===== src/rtl/ch_trigger_conditioner_pkg.sv =====
// Shared types for the channel trigger path: channel state, trigger FSM
// encoding and the sampling-gate decode used by both the conditioner and
// the channel state machine.
package ch_trigger_conditioner_pkg;

    localparam int unsigned DEF_SYNC_STAGES = 2;
    localparam int unsigned DEF_PULSE_LEN   = 4;
    localparam int unsigned DEF_WIDTH_W     = 4;
    localparam int unsigned DEF_HOLD_W      = 8;
    localparam int unsigned DEF_MISS_W      = 8;

    typedef enum logic [3:0] {
        INIT,
        SAMPLING_A,
        SAMPLING_B,
        SAMPLING_C,
        SAMPLING_D,
        SAMPLING_E,
        SAMPLING_A_AND_B,
        SAMPLING_C_AND_D,
        SAMPLING_ALL,
        STOPPED,
        READOUT
    } state_t;

    typedef enum logic [2:0] {
        TRG_IDLE,
        TRG_QUALIFY,
        TRG_FIRE,
        TRG_HOLDOFF,
        TRG_WAIT_LOW
    } trig_fsm_t;

    // True for channel states in which a trigger may advance sampling.
    // SAMPLING_E is deliberately excluded: it is a terminal capture phase.
    function automatic logic is_sampling_state(input state_t s);
        logic v;
        case (s)
            SAMPLING_A,
            SAMPLING_B,
            SAMPLING_C,
            SAMPLING_D,
            SAMPLING_A_AND_B,
            SAMPLING_C_AND_D,
            SAMPLING_ALL: v = 1'b1;
            default:      v = 1'b0;
        endcase
        return v;
    endfunction

endpackage


===== src/rtl/ch_sync_edge.sv =====
// Multi-flop synchronizer for the asynchronous discriminator plus a
// registered rising-edge detector. o_disc_s and o_rise are aligned: when
// o_rise is high, o_disc_s is high in the same cycle.
module ch_sync_edge #(
    parameter int unsigned SYNC_STAGES = 2
) (
    input  logic i_clk,
    input  logic i_rst,
    input  logic i_disc,
    output logic o_disc_s,
    output logic o_rise
);

    logic [SYNC_STAGES-1:0] r_sync;
    logic                   r_disc_q;
    logic                   r_rise;

    // Synchronizer chain, delayed level and edge flag.
    always_ff @(posedge i_clk) begin
        if (i_rst) begin
            r_sync   <= '0;
            r_disc_q <= 1'b0;
            r_rise   <= 1'b0;
        end else begin
            r_sync   <= {r_sync[SYNC_STAGES-2:0], i_disc};
            r_disc_q <= r_sync[SYNC_STAGES-1];
            r_rise   <= r_sync[SYNC_STAGES-1] & ~r_disc_q;
        end
    end

    assign o_disc_s = r_disc_q;
    assign o_rise   = r_rise;

endmodule


===== src/rtl/ch_trigger_conditioner.sv =====
// Per-channel trigger conditioner: synchronizes the discriminator, qualifies
// it by minimum width, emits a fixed-width registered trigger pulse, applies
// holdoff and re-arm, and counts edges that could not become triggers.
module ch_trigger_conditioner
    import ch_trigger_conditioner_pkg::*;
#(
    parameter int unsigned SYNC_STAGES = DEF_SYNC_STAGES,
    parameter int unsigned PULSE_LEN   = DEF_PULSE_LEN,
    parameter int unsigned WIDTH_W     = DEF_WIDTH_W,
    parameter int unsigned HOLD_W      = DEF_HOLD_W,
    parameter int unsigned MISS_W      = DEF_MISS_W
) (
    input  logic               CLK,
    input  logic               RST,
    input  logic               DISC_IN,
    input  state_t             current_state,
    input  logic [WIDTH_W-1:0] MIN_WIDTH,
    input  logic [HOLD_W-1:0]  HOLDOFF,
    input  logic               MISS_CLR,
    output logic               trigger,
    output logic               armed,
    output logic [MISS_W-1:0]  missed_cnt
);

    localparam int unsigned PCNT_W = (PULSE_LEN > 1) ? $clog2(PULSE_LEN) : 1;

    logic               w_disc_s;
    logic               w_rise;
    logic               w_gate_open;
    logic               w_miss_inc;

    trig_fsm_t          r_state;
    logic [WIDTH_W-1:0] r_wcnt;
    logic [WIDTH_W-1:0] r_min_w;
    logic [PCNT_W-1:0]  r_pcnt;
    logic [HOLD_W-1:0]  r_hcnt;
    logic               r_trigger;
    logic               r_armed;
    logic [MISS_W-1:0]  r_missed;

    ch_sync_edge #(
        .SYNC_STAGES (SYNC_STAGES)
    ) u_sync_edge (
        .i_clk    (CLK),
        .i_rst    (RST),
        .i_disc   (DISC_IN),
        .o_disc_s (w_disc_s),
        .o_rise   (w_rise)
    );

    // Gate decode from the channel state machine.
    assign w_gate_open = is_sampling_state(current_state);

    // Edges lost to a closed gate, to a gate closing mid-qualify, or to holdoff.
    assign w_miss_inc = ((r_state == TRG_IDLE)    & w_rise & ~w_gate_open)
                      | ((r_state == TRG_QUALIFY) & w_disc_s & ~w_gate_open)
                      | ((r_state == TRG_HOLDOFF) & w_rise);

    // Trigger FSM with its counters and registered trigger/armed outputs.
    always_ff @(posedge CLK) begin
        if (RST) begin
            r_state   <= TRG_IDLE;
            r_wcnt    <= '0;
            r_min_w   <= '0;
            r_pcnt    <= '0;
            r_hcnt    <= '0;
            r_trigger <= 1'b0;
            r_armed   <= 1'b0;
        end else begin
            r_armed <= (r_state == TRG_IDLE) & w_gate_open;
            case (r_state)
                TRG_IDLE: begin
                    if (w_rise && w_gate_open) begin
                        r_state <= TRG_QUALIFY;
                        r_wcnt  <= WIDTH_W'(1);
                        r_min_w <= (MIN_WIDTH == '0) ? WIDTH_W'(1) : MIN_WIDTH;
                    end
                end
                TRG_QUALIFY: begin
                    if (!w_disc_s) begin
                        r_state <= TRG_IDLE;
                    end else if (!w_gate_open) begin
                        r_state <= TRG_WAIT_LOW;
                    end else if (r_wcnt >= r_min_w) begin
                        r_state   <= TRG_FIRE;
                        r_pcnt    <= '0;
                        r_trigger <= 1'b1;
                    end else begin
                        r_wcnt <= r_wcnt + WIDTH_W'(1);
                    end
                end
                TRG_FIRE: begin
                    if (r_pcnt == PCNT_W'(PULSE_LEN - 1)) begin
                        r_trigger <= 1'b0;
                        r_hcnt    <= HOLDOFF;
                        r_state   <= (HOLDOFF == '0) ? TRG_WAIT_LOW : TRG_HOLDOFF;
                    end else begin
                        r_pcnt <= r_pcnt + PCNT_W'(1);
                    end
                end
                TRG_HOLDOFF: begin
                    if (r_hcnt <= HOLD_W'(1)) begin
                        r_state <= TRG_WAIT_LOW;
                    end else begin
                        r_hcnt <= r_hcnt - HOLD_W'(1);
                    end
                end
                TRG_WAIT_LOW: begin
                    if (!w_disc_s) begin
                        r_state <= TRG_IDLE;
                    end
                end
                default: begin
                    r_state   <= TRG_IDLE;
                    r_trigger <= 1'b0;
                end
            endcase
        end
    end

    // Saturating missed-edge counter; clear takes precedence over increment.
    always_ff @(posedge CLK) begin
        if (RST) begin
            r_missed <= '0;
        end else if (MISS_CLR) begin
            r_missed <= '0;
        end else if (w_miss_inc && (r_missed != {MISS_W{1'b1}})) begin
            r_missed <= r_missed + MISS_W'(1);
        end
    end

    assign trigger    = r_trigger;
    assign armed      = r_armed;
    assign missed_cnt = r_missed;

endmodule

===== config.mk =====
export PLATFORM = ihp-sg13g2
export DESIGN_NAME = ch_trigger_conditioner
export DESIGN_NICKNAME = d
export VERILOG_FILES = /design/src/rtl/ch_trigger_conditioner_pkg.sv /design/src/rtl/ch_sync_edge.sv /design/src/rtl/ch_trigger_conditioner.sv
export SDC_FILE = /design/constraint.sdc
export NUM_CORES = 1
export LEC_CHECK = 0
export BUFFER_PORTS_ARGS = -buffer_cell sg13g2_buf_4
export CORE_UTILIZATION = 55
export CTS_CLUSTER_DIAMETER = 120
export DETAILED_ROUTE_END_ITERATION = 16
export PLACE_DENSITY = 0.81
export SYNTH_ARGS = -nofsm -noshare
export SYNTH_HDL_FRONTEND = slang
export SYNTH_SLANG_ARGS = --single-unit

===== constraint.sdc =====
create_clock -name CLK -period 1.68 [get_ports CLK]
set_input_delay 0.336 -clock CLK [delete_from_list [all_inputs] [get_ports CLK]]
set_output_delay 0.336 -clock CLK [all_outputs]
set_load 0.02 [all_outputs]

==> results.yml, run 1 <==
run_status:
  status: "finished, final reports clean"
sta:
  drv_fanout: 0
  fmax_ghz: 0.706
  final.setup.worst_slack_ns: 0.263
  drv_slew: 0
  setup_violations: 0
  rsz0062_at_grt: "no"
  maxSlewHeadroom: 0.887
  fin_setup_tns_ns: 0
  hold_viol: 0
  tightest_slew_ns: 0.282
  skew_ns: 0.00436
  fin_crit_sh: 0.843
  layout_min_cycle_time_ns: 1.42
worst_setup_path:
  end_kind: "flip-flop"
  critPathMaxFanout: 8
  worst_ep_arrival_time_ns: 1.51
  worstSetupStartpointType: "flip-flop"
  critPathSlowestCell: "dfrbpq_1"
  cp.required_ns: 1.78
  slowest_delay_ns: 0.23
  worstSetupPathType: "flip-flop to flip-flop"
  worstPathCellList: "buf_1 > inv_1 > nor2_2 > nand2_1 > a22oi_1 > buf_2 > nand3_1 > a21oi_1"
clock_tree:
  cts_max_level: 3
  cts.clk_slew.worst_paths_ns: 0.04
  cts_resized: 0
  cts_tree: "done"
  cts_setup_buffers: 0
  numCtsBuffers: 9
  clk_latency_ns: 0.22
  clockRootBuffer: "buf_4"
  postCtsHoldBufs: 0
  clockBufferDepth: 2
  numClockSinks: 35
floorplan:
  fp.dieW_um: 117
  tapCellCount: 0
  die-area_um2: 13800
  fp.dieH_um: 117
  io_pins: 30
  initial_core_util: 0.575
  num_rows: 21
  fp.coreArea_um2: 6480
routing:
  routedLengthmetal2_mm: 3.32
  dr_wl_metal3_mm: 2.96
  wire_per_inst_um: 20.0
  drcViolationCount: 0
  drt_iter0_drc: 103
  wl_mm: 6.49
  vias: 1897
  vias_per_cell: 5.84
  ant_nets: 0
  wl_metal4_um: 210
  first_pass_iters: 4
synthesis:
  yosys.area.top_type: "dfrbpq_1"
  synth_ff_type: "dfrbpq_1"
  yosysMostFrequentCell: "dfrbpq_1"
  synth_cells: 246
  synth_area_um2: 3720
  synth_commonest_cells: "dfrbpq_1 (35), a21oi_1 (25), nor2_1 (22), nand2_1 (21), o21ai_1 (21)"
  synth_top_cell_area_share: 0.461
  ys_seq_area_frac: 0.461
  yosysWarnings: 1
  synth_area_leaders: "dfrbpq_1 (46%), a21oi_1 (6.1%), o21ai_1 (5.1%)"
  yosys_register_bits: 35
  syn_avg_cell_area_um2: 15.1
  ys_types: 31
global_route:
  grt_pass1_vias: 1954
  grt-ovfl-total: 0
  grt_pass1_wl_mm: 10.9
  grt_max_degree: 9
  grt.total_usage: 0.0701
  antenna_found_initial: 0
finish:
  drive_above_1_share: 0.132
  fin_area_um2: 4520
  final_util: 0.698
  stdcell_count: 325
  diodes: 0
  fillers: 328
  area_growth_pct: 21.4
  fin_nets: 342
worst_hold_path:
  hold_path_class: "flip-flop to flip-flop"
placed_design:
  place_ws_ns: 0.191
  place_area_um2: 4360
  dp_hpwl_mm: 5.12
  io_buffers: 29
  dp_cells: 311
  gp_congestion: 0.491
power:
  irDropWorstVdd_v: 0.00432
  p_leak_uw: 0.141
  power_density_nw_per_um2: 411
flow_run:
  cap_violations: 0
## report_power, final
part	internal, µW	total, µW	switching, µW
clock network	205	401	196
registers	1170	1200	21.1
logic	111	261	149
## area by class of cell
type | instances | area (µm²) | area share
Multi-Input combinational cell | 181 | 1780 | 0.393
Sequential cell | 35 | 1710 | 0.379
Timing Repair Buffer | 42 | 517 | 0.114
Tie cell | 35 | 254 | 0.0562
Clock buffer | 9 | 131 | 0.0289
Inverter | 18 | 98.0 | 0.0217
Clock inverter | 5 | 27.2 | 0.00602
## final timing paths
path,startpoint,endpoint,slack (ns),cells after the start
worst max register to register,r_state[0],missed_cnt[1],0.26,8
worst min-delay path,u_sync_edge.r_sync[0],u_sync_edge.r_sync[1],0.26,1
worst min register to register,u_sync_edge.r_sync[0],u_sync_edge.r_sync[1],0.26,1
worst max-delay path,r_state[0],missed_cnt[1],0.26,8
## layout by cell type (no fill, tap or decap)
cell type and instances:
nor2_1 22, a221oi_1 6, o21ai_1 21, inv_1 23
nand4_1 2, nor2_2 1, or2_1 3, a21o_1 10
and3_1 2, nor3_2 1, tiehi 35, a22oi_1 10
a21oi_1 25, nand3b_1 2, or4_1 1, buf_4 38
and2_1 8, nand2_1 21, buf_1 12, nor4_1 7
buf_2 1, nor3_1 8, dfrbpq_1 35, nand3_1 8
nand2b_1 6, nor4_2 2, mux2_1 5, nor2b_1 8
xnor2_1 1, and4_1 1
## layer usage
metal | vias to the layer above | GRT usage | share of wire
Metal1 | 1011 | - | -
Metal4 | 0 | 0.00380 | 0.032
Metal5 | - | 0 | 0
Metal2 | 842 | 0.174 | 0.51
Metal3 | 44 | 0.111 | 0.46
## kinds of logic after synthesis
kind of cell / Yosys count / share of synthesized area
and+or+nand+nor: 103 / 0.251
AOI/OAI and AO/OA: 72 / 0.199
buffers and inverters: 29 / 0.0599
xor gates and xnor gates: 1 / 0.00390
muxes: 5 / 0.0244
DFF: 35 / 0.461
other: 1 / 0.00195
## registers in the layout, indices dropped and copies added, names as in the netlist
| name | cells |
|---|---|
| r_pcnt | 2 |
| trigger | 1 |
| r_state | 3 |
| u_sync_edge.o_rise | 1 |
| u_sync_edge.o_disc_s | 1 |
| r_hcnt | 8 |
| r_wcnt | 4 |
| u_sync_edge.r_sync | 2 |
| missed_cnt | 8 |
| armed | 1 |
| r_min_w | 4 |
## stage by stage
step           power, µW  hold WS, ns
4_1_cts             1860        0.255
3_3_place_gp        1460        0.250
2_1_floorplan       1400        0.246
5_1_grt             1940        0.235
6_report            1860        0.259
3_5_place_dp        1460        0.253
## worst max-delay path, delay by kind of cell, from the launching register on
family                 cells  cell delay [ns]
AO/OA/AOI/OAI              2             0.28
buffers and inverters      3             0.47
flip-flops                 1             0.23
AND/OR/NAND/NOR            3             0.31
(Power assumes the default switching activity.)
==> inputs of run 2 (changes only) <==
- CORE_UTILIZATION: 55 -> 52
- PLACE_DENSITY: 0.81 -> 0.8
- clock period: 1.68 -> 1.3 ns (I/O delays scaled with it)
==> run 2 against run 1 <==
Hold slack got worse by 0.074 ns. Sequential share of layout area decreased by 1.4 points. Combinational power increased by 37%. Routed wire length increased by 2.4%. Critical path depth decreased by 2. Clock skew increased by 0.00062 ns. Utilization decreased by 2.5 points. Critical path type unchanged. Critical endpoint is now r_wcnt[1]. Largest cell class unchanged. Highest routed layer unchanged.
==> results.yml, run 2 (synthesized netlist as in run 1, its figures left out) <==
run_status:
  status: "finished, final reports clean"
worst_setup_path:
  worst_ep_arrival_time_ns: 1.34
  worstSetupPathType: "flip-flop to flip-flop"
  cp.required_ns: 1.41
  end_kind: "flip-flop"
  ff2ff_path_depth: 6
  worstSetupStartpointType: "flip-flop"
  critPathMaxFanout: 7
power:
  power.total_uw: 2420
  p_leak_uw: 0.166
  power_density_nw_per_um2: 516
  irDropWorstVdd_v: 0.00505
placed_design:
  gp_congestion: 0.490
  dp_cells: 328
  io_buffers: 29
  dp_hpwl_mm: 5.33
global_route:
  grt_pass1_vias: 2053
  grt_max_degree: 9
  grt-ovfl-total: 0
  grt_use_metal4: 0.00201
  grt_pass1_wl_mm: 11.4
  grt.total_usage: 0.0700
  metal3_usage: 0.112
  antenna_found_initial: 0
  metal2_usage: 0.173
  grt_busiest_layer: "Metal2"
flow_run:
  cap_violations: 0
floorplan:
  fp.dieW_um: 120
  tapCellCount: 0
  die-area_um2: 14300
  initial_core_util: 0.533
  num_rows: 22
  fp.dieH_um: 120
  io_pins: 30
  fp.coreArea_um2: 6990
routing:
  drt_iter0_drc: 168
  vias_per_cell: 5.71
  drcViolationCount: 0
  first_pass_iters: 4
  ant_nets: 0
  wl_mm: 6.64
  wire_per_inst_um: 19.3
  vias: 1970
finish:
  stdcell_count: 345
  fin_nets: 362
  layout_common_cells: "buf_4 (39), tiehi (35), dfrbpq_1 (33)"
  diodes: 0
  area_growth_pct: 26.2
  drive_above_1_share: 0.151
  final_common_cell: "buf_4"
sta:
  fin_crit_sh: 0.948
  drv_fanout: 0
  maxSlewHeadroom: 0.887
  fmax_ghz: 0.811
  drv_slew: 0
  tightest_slew_ns: 0.283
  layout_min_cycle_time_ns: 1.23
  setup_violations: 0
  hold_viol: 0
  skew_ns: 0.00498
clock_tree:
  cts_max_level: 3
  clockBufferDepth: 2
  postCtsHoldBufs: 0
  numCtsBuffers: 9
  clockRootBuffer: "buf_4"
  cts_tree: "done"
  clk_latency_ns: 0.22
  cts.clk_slew.worst_paths_ns: 0.04
  numClockSinks: 35
worst_hold_path:
  hold_path_class: "input port to flip-flop"
  hold_depth: 2
## run 2: final timing paths
check / startpoint / end / slack, ns
max: r_state[2] / r_wcnt[1] / 0.07
min: DISC_IN / u_sync_edge.r_sync[0] / 0.18
max reg2reg: r_state[2] / r_wcnt[1] / 0.07
min reg2reg: u_sync_edge.r_sync[0] / u_sync_edge.r_sync[1] / 0.27
## run 2: report_power, final
part / total [µW] / internal, µW / switching [µW]
clock network: 519 / 265 / 254
logic: 357 / 158 / 199
registers: 1550 / 1520 / 29.5
total: 2420 / 1940 / 482
## run 2: cell type report
class                   count  area, µm²
fillers                   355       2290
multi-input cells         181       1790
flip-flops and latches     35       1720
repair buffers             62        675
tie cells                  35        254
clock buffers               9        131
inverters                  18       98.0
clock inverters             5       27.2
## run 2: metal layers
| layer | share of wire | wire (µm) |
|---|---|---|
| Metal5 | 0 | 0 |
| Metal4 | 0.037 | 245 |
| Metal3 | 0.45 | 3000 |
| Metal2 | 0.51 | 3400 |
## run 2: timing repair
action                                  CTS  global route
setup buffers                             0             3
gates resized for setup                   0             5
endpoints found under the setup margin    0            11
## run 2: worst max-delay path, stage by stage, from the launching register on
cell and delay [ns]:
dfrbpq_1 0.23, or2_1 0.15, a21o_1 0.16, or4_1 0.25
buf_2 0.11, nor4_1 0.11, a21o_1 0.11
## run 2: through the flow
step / area, µm² / setup TNS (ns) / worst slack, ns / utilization / hold slack [ns]
floorplan: 3970 / 0 / 0.0293 / - / 0.246
global placement: 4500 / -0.0102 / -0.0102 / 0.644 / 0.249
detailed placement: 4500 / -0.252 / -0.0504 / 0.644 / 0.256
CTS: 4650 / 0 / 0.0535 / 0.666 / 0.182
global route: 4700 / -0.0469 / -0.0166 / 0.672 / 0.165
finish: 4700 / 0 / 0.0675 / 0.672 / 0.185
==> inputs of run 3 (changes only) <==
- ABC_AREA: default -> 1
- CTS_CLUSTER_SIZE: default -> 5
==> run 3 against run 2 <==
Sequential power fell by 3%. Combinational power decreased by 34%. Setup slack improved by 0.043 ns. Count of clock-buffer cells in the layout is the same. Critical endpoint is now missed_cnt[0].
==> results.yml, run 3 <==
run_status:
  status: "finished, final reports clean"
synthesis:
  synth_area_um2: 3790
  synthMuxAreaShare: 0
  ys_types: 23
  synth_ff_type: "dfrbpq_1"
  syn_avg_cell_area_um2: 13.2
  synth_area_leaders: "dfrbpq_1 (45%), nand2_1 (9.8%), a21oi_1 (8.9%)"
  yosysMostFrequentCell: "nand2_1"
  ys_seq_area_frac: 0.453
  synth_commonest_cells: "nand2_1 (51), nor2_1 (39), a21oi_1 (37), dfrbpq_1 (35), inv_1 (33)"
  synth_xor_area_frac: 0.0268
  yosysWarnings: 1
  synth_comb_area_leader: "simple AND/OR/NAND/NOR gates"
  yosys.area.top_type: "dfrbpq_1"
  synth_top_cell_area_share: 0.453
  synth_cells: 286
  synth_simple_gate_area_frac: 0.326
  synth_compound_area_frac: 0.135
  yosys_register_bits: 35
finish:
  multi_input_area_um2: 1880
  regArea_um2: 1710
  fin_nets: 397
  diodes: 0
  area_growth_pct: 26.1
  drive_above_1_share: 0.139
  final_common_cell: "nand2_1"
  fin_area_um2: 4780
  fillers: 383
  layout_common_cells: "nand2_1 (47), buf_4 (39), inv_1 (38)"
worst_setup_path:
  worstSetupPathType: "flip-flop to flip-flop"
  path_buf_inv: 4
  worst_ep_arrival_time_ns: 1.29
  worstPathCellList: "inv_1 > nor3_2 > inv_1 > nor2_2 > nand2_2 > nand3_1 > nand3_1 > buf_1 > buf_1 > a21oi_1"
  critPathMaxFanout: 3
  worstSetupStartpointType: "flip-flop"
  end_kind: "flip-flop"
  cp.required_ns: 1.40
  critPathSlowestCell: "dfrbpq_1"
  slowest_delay_ns: 0.20
  cpLargestDelayFamily: "simple AND/OR/NAND/NOR gates"
clock_tree:
  cts_tree: "done"
  cts.clk_slew.worst_paths_ns: 0.04
  clockBufferDepth: 2
  cts_max_level: 3
  numCtsBuffers: 9
  clockRootBuffer: "buf_4"
  postCtsHoldBufs: 0
  clk_latency_ns: 0.22
  numClockSinks: 35
placed_design:
  dp_hpwl_mm: 5.24
  place_area_um2: 4550
  io_buffers: 29
  gp_congestion: 0.450
routing:
  vias: 2027
  drcViolationCount: 0
  wl_mm: 6.70
  wire_per_inst_um: 17.6
  vias_per_cell: 5.33
  ant_nets: 0
  first_pass_iters: 4
  drt_iter0_drc: 97
sta:
  maxSlewHeadroom: 0.924
  fin_setup_tns_ns: 0
  hold_viol: 0
  skew_ns: 0.00535
  tightest_slew_ns: 0.190
  fin_crit_sh: 0.915
  fmax_ghz: 0.841
  layout_min_cycle_time_ns: 1.19
  setup_violations: 0
  drv_fanout: 0
  drv_slew: 0
floorplan:
  fp.dieW_um: 120
  num_rows: 22
  fp.dieH_um: 120
  io_pins: 30
  tapCellCount: 0
  die-area_um2: 14500
  initial_core_util: 0.536
  fp.coreArea_um2: 7070
global_route:
  antenna_found_initial: 0
  grt-ovfl-total: 0
  grt_pass1_wl_mm: 10.8
  grt.total_usage: 0.0669
  grt_pass1_vias: 1926
  grt_max_degree: 9
worst_hold_path:
  hold_path_class: "input port to flip-flop"
flow_run:
  cap_violations: 0
power:
  power_density_nw_per_um2: 475
  power.total_uw: 2270
  irDropWorstVdd_v: 0.00391
  p_leak_uw: 0.161
run 3: power by group:
part / total, µW / internal [µW] / switching [µW]
Clock: 519 / 265 / 255
Combinational: 235 / 98.3 / 136
Sequential: 1510 / 1500 / 16.5
Total: 2270 / 1860 / 408
run 3: path summary, 6_finish.rpt:
path / end / cells past startpoint / startpoint / slack (ns)
max: missed_cnt[0] / 10 / r_state[0] / 0.11
max reg2reg: missed_cnt[0] / 10 / r_state[0] / 0.11
min: r_wcnt[3] / 2 / RST / 0.18
min reg2reg: u_sync_edge.o_rise / 1 / u_sync_edge.o_disc_s / 0.25
run 3: kinds of logic (layout without fill, tap and decap cells):
family,count (synthesis),in the layout
AOI/OAI and AO/OA,56,56
xor gates and xnor gates,7,7
buffers and inverters,38,98
DFF,35,35
other,1,35
and+or+nand+nor,149,149
run 3: cell type report:
class                      instances  share of cell area
multi-input combinational        212               0.394
sequential                        35               0.359
timing repair buffer              51               0.123
tie                               35              0.0532
inverter                          33              0.0376
clock buffer                       9              0.0274
clock inverter                     5             0.00570
run 3: metal layers:
layer / part of all wire / vias to the layer above / global-route usage / routed length (µm)
Metal5: 0 / - / 0 / 0
Metal4: 0.023 / 0 / 0 / 151
Metal3: 0.41 / 32 / 0.104 / 2760
Metal2: 0.56 / 878 / 0.172 / 3780
Metal1: - / 1117 / - / -
run 3: timing repair:
item	CTS	global route
resized for setup	0	8
endpoints found under the setup margin	0	16
setup buffers	0	5
run 3: stage by stage:
stage          std cells  hold slack (ns)  utilization  worst slack, ns
2_1_floorplan        320            0.235            -           0.0476
3_3_place_gp         361            0.240        0.644           0.0395
3_5_place_dp         361            0.245        0.644          0.00869
4_1_cts              375            0.179        0.666           0.0695
5_1_grt              380            0.157        0.676          -0.0146
6_report             380            0.184        0.676            0.110
run 3: worst register-to-register path, stage by stage, from the launching register on:
cell	delay (ns)
dfrbpq_1	0.20
inv_1	0.06
nor3_2	0.13
inv_1	0.07
nor2_2	0.07
nand2_2	0.07
nand3_1	0.07
nand3_1	0.13
buf_1	0.11
buf_1	0.08
a21oi_1	0.07
